<file path="config.mk">
export PLATFORM = ihp-sg13g2
export DESIGN_NAME = enc4to2_rr
export DESIGN_NICKNAME = d
export VERILOG_FILES = /design/src/rtl/enc4to2_rr.sv
export SDC_FILE = /design/constraint.sdc
export NUM_CORES = 1
export LEC_CHECK = 0
export BUFFER_PORTS_ARGS = -buffer_cell sg13g2_buf_2
export CORE_AREA = 18 18 81 84
export DETAILED_ROUTE_END_ITERATION = 16
export DIE_AREA = 0 0 99 102
export PLACE_DENSITY = 0.48
export RECOVER_POWER = 100
export SLEW_MARGIN = 20
export SYNTH_ARGS = -nofsm -noshare
export SYNTH_HDL_FRONTEND = slang
export SYNTH_SLANG_ARGS = --single-unit
</file>
<file path="constraint.sdc">
create_clock -name Clock -period 2 [get_ports Clock]
set_input_delay 0.4 -clock Clock [delete_from_list [all_inputs] [get_ports Clock]]
set_output_delay 0.4 -clock Clock [all_outputs]
set_load 0.02 [all_outputs]
</file>
<file path="src/rtl/enc4to2_rr.sv">
// Registered 4-to-2 request encoder with valid/ack handshake.
// RR=1 selects round-robin arbitration, RR=0 fixed priority (W[3] highest).
module enc4to2_rr #(
   parameter bit RR = 1'b1
) (
   input  logic       Clock,
   input  logic       Reset,
   input  logic       En,
   input  logic [3:0] W,
   input  logic       Ack,
   output logic [1:0] Y,
   output logic       z,
   output logic [0:3] G
);

   localparam logic IDLE  = 1'b0;
   localparam logic GRANT = 1'b1;

   logic       s;
   logic [1:0] p;
   logic [1:0] y_inc;
   logic       req;

   // Lowest scan offset from the pointer wins in RR mode.
   function automatic logic [1:0] sel(input logic [3:0] w,
                                      input logic [1:0] ptr);
      logic [1:0] r;
      logic [1:0] idx;
      r = 2'd0;
      if (RR) begin
         for (int i = 3; i >= 0; i--) begin
            idx = ptr + 2'(i);
            if (w[idx]) r = idx;
         end
      end else begin
         for (int i = 0; i < 4; i++) begin
            if (w[i]) r = 2'(i);
         end
      end
      return r;
   endfunction

   assign y_inc = Y + 2'd1;
   assign req   = En && (W != 4'b0000);
   assign z     = s;

   always_ff @(posedge Clock) begin
      if (Reset) begin
         s <= IDLE;
         Y <= 2'd0;
         p <= 2'd0;
      end else begin
         unique case (s)
            IDLE: begin
               if (req) begin
                  Y <= sel(W, p);
                  s <= GRANT;
               end
            end
            GRANT: begin
               if (Ack) begin
                  p <= y_inc;
                  if (req) Y <= sel(W, y_inc);
                  else     s <= IDLE;
               end
            end
            default: s <= IDLE;
         endcase
      end
   end

   always_comb begin
      G = 4'b0000;
      if (z) G[Y] = 1'b1;
   end

endmodule

</file>
# Word level (Yosys, flattened, before mapping)
# Cells that the tools add are included.
[word_totals] wordCells=64 input_bits=8 regBits=5 output_inout_bits=7
[classes] eq_ne=3 mux=34 magnitude_cmp=10 reduce_logical=5 n_bitwise=2 addsub=7
[ops] operator="2-bit by 3-bit less-than comparator with 1-bit output (second input constant)" n=8
[ops] operator="2-bit 2-to-1 mux" n=11
[ops] operator="1-bit binary-select mux with 2-bit select" n=8
[ops] operator="1-bit 2-to-1 mux" n=11
[ops] operator="2-bit adder (second input constant)" n=4
[ops] operator="2-bit by 1-bit adder with 2-bit output (second input constant)" n=3
[ops] operator="4-bit 2-to-1 mux" n=1
[ops] operator="2-bit inequality test (second input constant)" n=2
[ops] operator="2-bit case mux with 2 select lines" n=1
[ops] operator="4-bit nonzero test" n=1
[ops] operator="3-bit greater-or-equal comparator (second input constant)" n=1
[ops] operator="3-bit by 1-bit less-than comparator with 1-bit output (second input constant)" n=1
[ops] operator="2-bit inverter with 3-bit output" n=1
[ops] operator="3-bit AND reduction" n=1
[ops] operator="1-bit demux with 2-bit select" n=1
[ops] operator="1-bit logical AND" n=2
[ops] operator="2-bit by 1-bit inequality test with 1-bit output (second input constant)" n=1
[ops] operator="1-bit case mux with 2 select lines" n=1
[ops] operator="2-bit AND reduction" n=1
[ops] operator="1-bit inverter" n=1

# Longest topological paths before layout
# Gate-level depths: netlist (run 1).
[logic_depth] ltp_word=11 ltp_mapped=6 mapped_depth_nobuf=5

# Worst setup path before layout (run 1)
# No wires, ideal clock.
[synth_path] path_type="in2reg" from="input W[1]" to="register Y[0]" path_buffers=1 setup_time_ns=0.138 path_slack_ns=0.921 t_arrival_ns=0.941 required_ns=1.862 path_stages=6 cell_sequence="buf_8 > nor2b_2 > a21oi_2 > and3_1 > a21o_1 > a221oi_1"
[synth_via] elab_chain_len=9 word_cells_on_any_way=33 cone_classes="2 x eq/ne; 28 x mux; 3 x reduce/logical"
[synth_lines] item="start: declaration" line="9" source="input logic [3:0] W,"
[synth_lines] item="1-bit binary-select mux with 2-bit select" line="33" source="if (w[idx]) r = idx;"
[synth_lines] item="1-bit 2-to-1 mux (not written as such)" line="33"
[synth_lines] item="2-bit 2-to-1 mux (4 in a row)" line="33"
[synth_lines] item="2-bit 2-to-1 mux" line="63" source="if (req) Y <= sel(W, y_inc);"
[synth_lines] item="2-bit 2-to-1 mux" line="61" source="if (Ack) begin"
[synth_lines] item="2-bit case mux with 2 select lines" line="53" source="unique case (s)"
[synth_lines] item="end signal: assignment" line="56" source="Y <= sel(W, p);"
[synth_lines] item="end signal: assignment" line="63"
[synth_lines] item="end: declaration" line="11" source="output logic [1:0] Y,"
# Several ways; a longest one is shown, not always the timed one. The select of a mux whose other input is x is not followed.
# A chain may end at the register's enable or synchronous reset.

# Worst setup path in the final report (run 1)
[layout_path] from="register s, in the netlist z" to="output G[3] in the netlist's numbering"
[layout_via] elab_chain_len=1
[layout_lines] item="start: declaration" line="19" source="logic s;"
[layout_lines] item="start signal: assignment" line="49" source="s <= IDLE;"
[layout_lines] item="start signal: assignment" line="57" source="s <= GRANT;"
[layout_lines] item="start signal: assignment" line="64" source="else s <= IDLE;"
[layout_lines] item="4-bit 2-to-1 mux" line="74" source="if (z) G[Y] = 1'b1;"
[layout_lines] item="end: declaration" line="13" source="output logic [0:3] G"
# Every way passes these cells.

==> results of run 1 <==
==> worst paths after layout <==
kind | to | slack, ns | cells past startpoint
min | p[1] | 0.33 | 2
min reg2reg | p[1] | 0.33 | 2
max reg2reg | Y[0] | 0.85 | 6
max | G[3] | 0.77 | 3
==> worst max-delay path: cells and delay by family, from the launching register on <==
family,cells,cell delay [ns]
and+or+nand+nor,1,0.11
DFF,1,0.26
buffers and inverters,2,0.31
==> metal layers <==
layer / part of all wire [%] / vias to the layer above / routed length, µm
Metal5: 0 / - / 0
Metal2: 60 / 290 / 1410
Metal3: 40 / 2 / 940
Metal1: - / 332 / -
Metal4: 0.17 / 0 / 4
==> logic make-up after synthesis <==
logic type	Yosys count	share of synthesized area, %
flops	5	23.5
simple gates	41	36.8
buf+inv	11	12.9
compound gates	26	26.1
other cells	1	0.697
==> cell usage in the layout, fill, tap and decap left out <==
master	instances
nand3_1	2
a21o_1	3
a21oi_1	11
nand2b_1	2
nand2_1	7
and2_1	2
tiehi	5
nor2b_1	5
or2_1	1
buf_2	9
a221oi_1	3
nor2b_2	2
o21ai_1	6
a22oi_1	2
nor3_1	5
buf_1	12
nor4_1	2
nor2_1	9
and3_1	4
a21oi_2	1
inv_1	8
dfrbpq_1	5
==> synth_stat cells <==
library cell,number
nor2b_2,3
and3_1,4
or2_1,1
buf_8,4
a21oi_1,11
nor4_2,1
tiehi,1
inv_1,6
a22oi_1,2
nor4_1,1
dfrbpq_1,5
nand3_1,2
nor3_1,5
nand2_1,7
inv_2,1
nand2b_1,2
nor2_1,9
o21ai_1,6
a221oi_1,3
a21o_1,3
nor2b_1,4
and2_1,2
a21oi_2,1
==> through the flow <==
stage | util (%) | std cells | hold WS, ns
2_1_floorplan | - | 88 | 0.286
3_3_place_gp | 28.2 | 102 | 0.322
3_5_place_dp | 28.2 | 102 | 0.315
4_1_cts | 29.0 | 106 | 0.327
5_1_grt | 28.3 | 106 | 0.360
6_report | 28.3 | 106 | 0.330
==> power breakdown <==
group          internal, µW  switching [µW]
registers               144            5.25
logic                  27.7            45.8
clock network          31.0            27.5
==> cell type report <==
class                           count  area share, %
Clock buffer                        3           2.40
Clock inverter                      1          0.480
Inverter                            7           3.36
Multi-Input combinational cell     67           56.5
Sequential cell                     5           21.6
Tie cell                            5           3.20
Timing Repair Buffer               18           12.5
==> registers in the layout, indices dropped and copies added (netlist names) <==
| register | count |
|---|---|
| Y | 2 |
| p | 2 |
| z | 1 |
==> impl_metrics.tcl, run 1 <==
set metrics [dict create \
    n_antenna_cell 0 \
    power_density_nw_per_um2 248 \
    cts_setup_buffers 0 \
    synth_seq_cells 5 \
    multi_input_area_um2 640 \
    p_leak_uw 0.176 \
    hold_class "flip-flop to flip-flop" \
    drc 0 \
    r2r-start "Y[0]" \
    final_nets 115 \
    cts.repair.resized 0 \
    drt_iter0_markers 51 \
    die_w_um 99 \
    slowest_delay_ns 0.26 \
    routed_wl_um 2350 \
    grt_use_metal4_pct 0 \
    placement.cell_area_um2 1130 \
    critPathMaxFanout 8 \
    final.setup_skew_ns 0.00244 \
    syn_area_um2 1040 \
    critical_path_class "flip-flop to primary output" \
    wl_per_cell_um 22.2 \
    grt_pass1_wl_um 3880 \
    grt_setup_unrepaired "no" \
    worstPathRequired_ns 1.60 \
    place.gp.congestion 0.461 \
    drive_gt1_share_pct 11.3 \
    drtAntennaViolNets 0 \
    die_area_um2 10100 \
    fin_ws_ns 0.773 \
    status "complete, no violations" \
    synth_area_per_cell_um2 12.4 \
    cts.sinks 5 \
    p_total_uw 281 \
    htreeDepth 1 \
    path_cells "inv_1 > nor3_1 > buf_1" \
    cts-root-buf "buf_2" \
    relSlewSlack_pct 92.5 \
    grt_pass1_vias 640 \
    fin_tns_setup_ns 0 \
    crit_start "z" \
    setup_viol 0 \
    synth_cell_types 23 \
    area_growth_pct 8.88 \
    tritoncts "done" \
    nFillCells 315 \
    seq_area_frac_synth_pct 23.5 \
    maxSlewViolCount 0 \
    vdd_drop_max_v 0.00107 \
    drv_cap 0 \
    clkTransAtPathRegs_ns 0.04 \
    grt_max_degree 9 \
    die_h_um 102 \
    min_from "p[1]" \
    drv_fanout 0 \
    layout_min_cycle_time_ns 1.23 \
    use_metal3_pct 4.91 \
    ff_latch_area_um2 245 \
    use_metal2_pct 9.50 \
    yosysTopAreaCell "dfrbpq_1" \
    tightest_slew_ns 0.189 \
    critPathArrivalTime_ns 0.83 \
    busiest_layer "Metal2" \
    core_um2 4010 \
    taps 0 \
    vias 624 \
    syn_inst 84 \
    fmax_ghz 0.815 \
    final_cell_area_um2 1130 \
    grtUsageTotal_pct 3.48 \
    holdBufCountCts 0 \
    dp_hpwl_um 1890 \
    antenna_found_initial 0 \
    initial_core_util_pct 26.0 \
    io_pins 15 \
    dp_slack_ns 0.659 \
    overflow 0 \
    post-route-period-util_pct 61.4 \
    critPathSlowestCell "dfrbpq_1" \
    portBuffers 14 \
    synth.area.top_cells "dfrbpq_1, a21oi_1, buf_8" \
    num_rows 17 \
    end_kind "primary output" \
    clk_latency_ns 0.14 \
    yosysTopAreaCellShare_pct 23.5 \
    post_drt_via_cell_ratio 5.89 \
    hold_viol_final 0 \
    cts_made_buffers 3 \
    crit_path_start_kind "flip-flop" \
    yosys_warnings 1 \
    clockBufferDepth 2 \
    firstDrtPassIters 4 \
]
No activity file was read; power rests on OpenSTA's default activity.
==> inputs of run 2 (changes only) <==
Settings changed: ABC_AREA set to 1, PLACE_DENSITY 0.48 to 0.57.
Clock period 2 ns to 1 ns, I/O delays scaled along.
==> impl_metrics.tcl, run 2 <==
set metrics [dict create \
    status "finished, violations left" \
    violations "negative setup slack" \
    final.setup_skew_ns 0.0146 \
    syn_area_um2 1280 \
    clk_latency_ns 0.16 \
    cts-root-buf "buf_2" \
    yosysMostFrequentCell "nand2_1" \
    num_rows 17 \
    die_h_um 102 \
    synth_seq_cells 5 \
    cts.sinks 5 \
    core_um2 4010 \
    grt_pass1_wl_um 4140 \
    vias 767 \
    layout_commonest_cell "nand2_1" \
    relSlewSlack_pct 93.8 \
    r2r_cells 11 \
    portBuffers 14 \
    worstPathRequired_ns 1.05 \
    nFillCells 295 \
    drt_iter0_markers 34 \
    dr_wl_metal4_um 26 \
    finish.utilization_pct 38.2 \
    hold_class "input pin to flip-flop" \
    syn_inst 117 \
    vdd_drop_max_v 0.00502 \
    yosysTopAreaCellShare_pct 20.9 \
    critPathArrivalTime_ns 1.05 \
    p_leak_uw 0.158 \
    worst_r2r_endpoint "Y[0]" \
    io_pins 15 \
    place.gp.congestion 0.511 \
    firstDrtPassIters 4 \
    area_growth_pct 19.4 \
    post_drt_via_cell_ratio 5.08 \
    r2r-start "Y[0]" \
    hold_viol_final 0 \
    grt_pass1_vias 787 \
    power_density_nw_per_um2 487 \
    antenna_found_initial 0 \
    tightest_slew_ns 0.156 \
    drc 0 \
    final_nets 160 \
    clkTransAtPathRegs_ns 0.05 \
    taps 0 \
    overflow 0 \
    hold_path_depth 2 \
    drv_fanout 0 \
    end_kind "flip-flop" \
    grtUsageTotal_pct 3.73 \
    synthTopCellsByCount "nand2_1, nand2_2, inv_1, a21oi_1, o21ai_1" \
    fmax_ghz 0.994 \
    n_antenna_cell 0 \
    rrSetupSlack_ns -0.006 \
    p_total_uw 745 \
    holdBufCountCts 0 \
    critPathMaxFanout 3 \
    die_area_um2 10100 \
    drtAntennaViolNets 0 \
    setup_viol 2 \
    metal3_length_um 1180 \
    synth_area_per_cell_um2 11.0 \
    wl_per_cell_um 17.4 \
    seq_area_frac_synth_pct 19.1 \
    min_from "Reset" \
    synth_cell_types 23 \
    synth.area.top_cells "nand2_1, dfrbpq_1, nand2_2" \
    dominantRegCellSynth "dfrbpq_1" \
    htreeDepth 1 \
    die_w_um 99 \
    yosys_warnings 1 \
    drv_cap 0 \
    yosysTopAreaCell "nand2_1" \
    initial_core_util_pct 32.0 \
    grt_setup_unrepaired "yes" \
    layout_min_cycle_time_ns 1.01 \
    clockBufferDepth 2 \
    metal2_length_um 1410 \
    post-route-period-util_pct 101 \
    min_to "z" \
    final_cell_mix "nand2_1, nand2_2, buf_2" \
    fin_ws_ns -0.00595 \
    tritoncts "done" \
    dp_hpwl_um 2190 \
    critical_path_class "flip-flop to flip-flop" \
    routed_wl_um 2620 \
    crit_path_start_kind "flip-flop" \
    drive_gt1_share_pct 31.8 \
    maxSlewViolCount 0 \
    grt_max_degree 9 \
    cts_made_buffers 3 \
]
==> run 2: cell types whose count changed after synthesis, sizes merged, moves of 2 or more <==
cell	before	now
nand2	7	49
a221oi	3	0
a21oi	12	9
xor2	0	2
a22oi	2	0
and3	4	0
nor4	2	0
inv	7	13
nor2b	7	3
xnor2	0	2
nand3	2	5
a21o	3	0
==> run 2: area by class of cell <==
type	instances	area (µm²)	area share, %
multi-input cells	95	867	56.6
flip-flops and latches	5	252	16.5
repair buffers	29	252	16.5
inverters	13	90.7	5.92
tie cells	5	36.3	2.37
clock buffers	3	27.2	1.78
clock inverters	1	5.44	0.355
==> run 2: how the worst max path moves through the flow <==
stage	startpoint	endpoint	slack, ns	depth (start not counted)
2_1_floorplan	Y[0]	Y[0]	0.02	11
3_3_place_gp	W[3]	Y[0]	-0.01	13
3_5_place_dp	W[2]	Y[0]	-0.03	13
4_1_cts	Y[0]	Y[0]	-0.02	13
5_1_grt	Y[0]	Y[0]	-0.1	13
6_report	Y[0]	Y[0]	-0.006	11
==> run 2: per-stage QoR <==
| stage | instance area [µm²] | TNS (ns) | hold WS (ns) | worst slack [ns] | std cells |
|---|---|---|---|---|---|
| finish | 1530 | -0.0111 | 0.177 | -0.00595 | 151 |
| global route | 1530 | -0.197 | 0.175 | -0.0987 | 151 |
| CTS | 1500 | -0.0290 | 0.175 | -0.0220 | 149 |
| detailed placement | 1460 | -0.0307 | 0.328 | -0.0307 | 145 |
| global placement | 1460 | -0.00963 | 0.327 | -0.00963 | 145 |
| floorplan | 1320 | 0 | 0.253 | 0.0235 | 121 |
==> run 2: kinds of logic (layout without fill, tap and decap cells) <==
| group | Yosys count | count (layout) | share of synthesized area, % |
|---|---|---|---|
| simple gates | 75 | 75 | 49.9 |
| flops | 5 | 5 | 19.1 |
| xor+xnor | 4 | 4 | 4.53 |
| other cells | 1 | 5 | 0.566 |
| compound gates | 16 | 16 | 11.7 |
| buf+inv | 16 | 46 | 14.1 |
==> run 2: power by group <==
group          switching [µW]  internal (µW)
clock network            63.9           62.2
registers                18.7            293
logic                     175            132
total                     258            488
==> run 2: repair_timing <==
| action | CTS | global route |
|---|---|---|
| endpoints found under the setup margin | 3 | 6 |
| resized for setup | 3 | 5 |
| pin swaps | 1 | 0 |
| setup buffers | 0 | 2 |
==> run 2: metal layers <==
layer	share of wire (%)	global-route usage, %
Metal2	54	8.27
Metal3	45	6.76
Metal4	0.99	0
Metal5	0	0
==> run 2: critical path: stages, from the launching register on <==
cell      delay, ns
dfrbpq_2       0.21
buf_2          0.09
xor2_1         0.16
nor2_2         0.07
nor2_2         0.06
nand2_2        0.06
nand2_2        0.04
nand2_2        0.04
nand2_2        0.04
nand2_2        0.05
nand2_2        0.03
a21oi_2        0.03
==> inputs of run 3 (changes only) <==
--- a/config.mk
+++ b/config.mk
@@ -13,4 +13,5 @@
 export PLACE_DENSITY = 0.57
 export RECOVER_POWER = 100
+export SKIP_LAST_GASP = 1
 export SLEW_MARGIN = 20
 export SYNTH_ARGS = -nofsm -noshare
==> constraint.sdc (replaced) <==
create_clock -name Clock -period 1 [get_ports Clock]
set_input_delay 0.15 -clock Clock [delete_from_list [all_inputs] [get_ports Clock]]
set_output_delay 0.15 -clock Clock [all_outputs]
set_load 0.02 [all_outputs]
==> impl_metrics.tcl, run 3 (synthesis results as in run 2) <==
set metrics [dict create \
    power_density_nw_per_um2 483 \
    grt_max_degree 9 \
    cts_made_buffers 3 \
    taps 0 \
    drc 0 \
    grt_setup_unrepaired "yes" \
    slowest_delay_ns 0.23 \
    whs_ns 0.135 \
    cts-root-buf "buf_2" \
    violations "negative setup slack" \
    post_drt_via_cell_ratio 5.22 \
    portBuffers 14 \
    io_pins 15 \
    p_total_uw 742 \
    tightest_slew_ns 0.164 \
    n_antenna_cell 0 \
    path_cells "buf_2 > xor2_1 > nor2_1 > nand3_1 > nand3_1 > nand2_1 > nand2_2 > nand2_2 > a21oi_2" \
    worstPathRequired_ns 1.03 \
    die_area_um2 10100 \
    relSlewSlack_pct 93.5 \
    drtAntennaViolNets 0 \
    layout_commonest_cell "nand2_1" \
    clkTransAtPathRegs_ns 0.05 \
    layout_min_cycle_time_ns 1.01 \
    fmax_ghz 0.989 \
    tritoncts "done" \
    end_kind "flip-flop" \
    critical_path_class "flip-flop to flip-flop" \
    htreeDepth 1 \
    core_um2 4010 \
    final.setup_skew_ns 0.0105 \
    p_leak_uw 0.157 \
    dp_slack_ns -0.0307 \
    drt_iter0_markers 41 \
    overflow 0 \
    post-route-period-util_pct 101 \
    dp_hpwl_um 2130 \
    firstDrtPassIters 4 \
    cts.sinks 5 \
    crit_family "simple AND/OR/NAND/NOR gates" \
    antenna_found_initial 0 \
    drv_fanout 0 \
    grtUsageTotal_pct 3.67 \
    area_growth_pct 19.7 \
    crit_path_start_kind "flip-flop" \
    vdd_drop_max_v 0.00347 \
    initial_core_util_pct 32.0 \
    setup_viol 1 \
    final_nets 159 \
    critPathArrivalTime_ns 1.04 \
    die_w_um 99 \
    vias 783 \
    status "finished, violations left" \
    holdBufCountCts 0 \
    fin_ws_ns -0.0112 \
    final_cell_mix "nand2_1, nand2_2, buf_2" \
    maxSlewViolCount 0 \
    drive_gt1_share_pct 33.3 \
    critPathSlowestCell "dfrbpq_2" \
    hold_class "input pin to flip-flop" \
    clk_latency_ns 0.15 \
    grt_pass1_vias 781 \
    critPathMaxFanout 7 \
    place.gp.congestion 0.510 \
    hold_viol_final 0 \
    drv_cap 0 \
    nFillCells 294 \
    num_rows 17 \
    routed_wl_um 2580 \
    die_h_um 102 \
    grt_pass1_wl_um 4190 \
    finish.utilization_pct 38.3 \
    clockBufferDepth 2 \
    wl_per_cell_um 17.2 \
    crit_buf_inv 1 \
]
## run 3: cell count changes in the layout (fill, tap and decap cells not counted), sizes merged
cell / change
buf: -1
## run 3: through the flow
stage | std cells | TNS (ns) | instance area (µm²)
6_report | 150 | -0.0112 | 1530
5_1_grt | 150 | -0.294 | 1530
4_1_cts | 147 | 0 | 1480
3_5_place_dp | 143 | -0.0597 | 1450
3_3_place_gp | 143 | -0.0160 | 1450
2_1_floorplan | 121 | 0 | 1320
## run 3: timing repair
| item | CTS | global route |
|---|---|---|
| endpoints found under the setup margin | 2 | 6 |
| setup buffers | 0 | 3 |
| gates cloned | 0 | 0 |
| gates resized for setup | 1 | 11 |
| pin swaps | 0 | 7 |
## run 3: final timing paths
check / from / to / slack (ns) / cells after the start
max: p[0] / Y[0] / -0.01 / 9
min: Reset / z / 0.14 / 2
max reg2reg: p[0] / Y[0] / -0.01 / 9
min reg2reg: p[1] / p[1] / 0.38 / 2
## run 3: power breakdown
part	internal (µW)	total, µW	switching [µW]
logic	135	314	180
registers	293	311	17.3
clock network	61.9	117	55.0
total	490	742	252
## run 3: cell type report
cell class,instances,area [µm²],share of cell area [%]
multi-input combinational,95,880,57.3
clock inverter,1,5.44,0.355
tie,5,36.3,2.36
clock buffer,3,27.2,1.77
inverter,13,88.9,5.79
timing repair buffer,28,245,16.0
sequential,5,252,16.4
## run 3: worst reg2reg max path: cells and delay by family, from the launching register on
kind,cells,stage delay [ns]
AOI/OAI and AO/OA,1,0.06
xor gates and xnor gates,1,0.10
buffers and inverters,1,0.09
DFF,1,0.23
and+or+nand+nor,6,0.44
## run 3: metal layers
metal / routed length (µm) / up-vias / GRT usage, %
Metal1: - / 429 / -
Metal2: 1300 / 338 / 8.09
Metal3: 1230 / 16 / 6.69
Metal4: 46 / 0 / 0
Metal5: 0 / - / 0
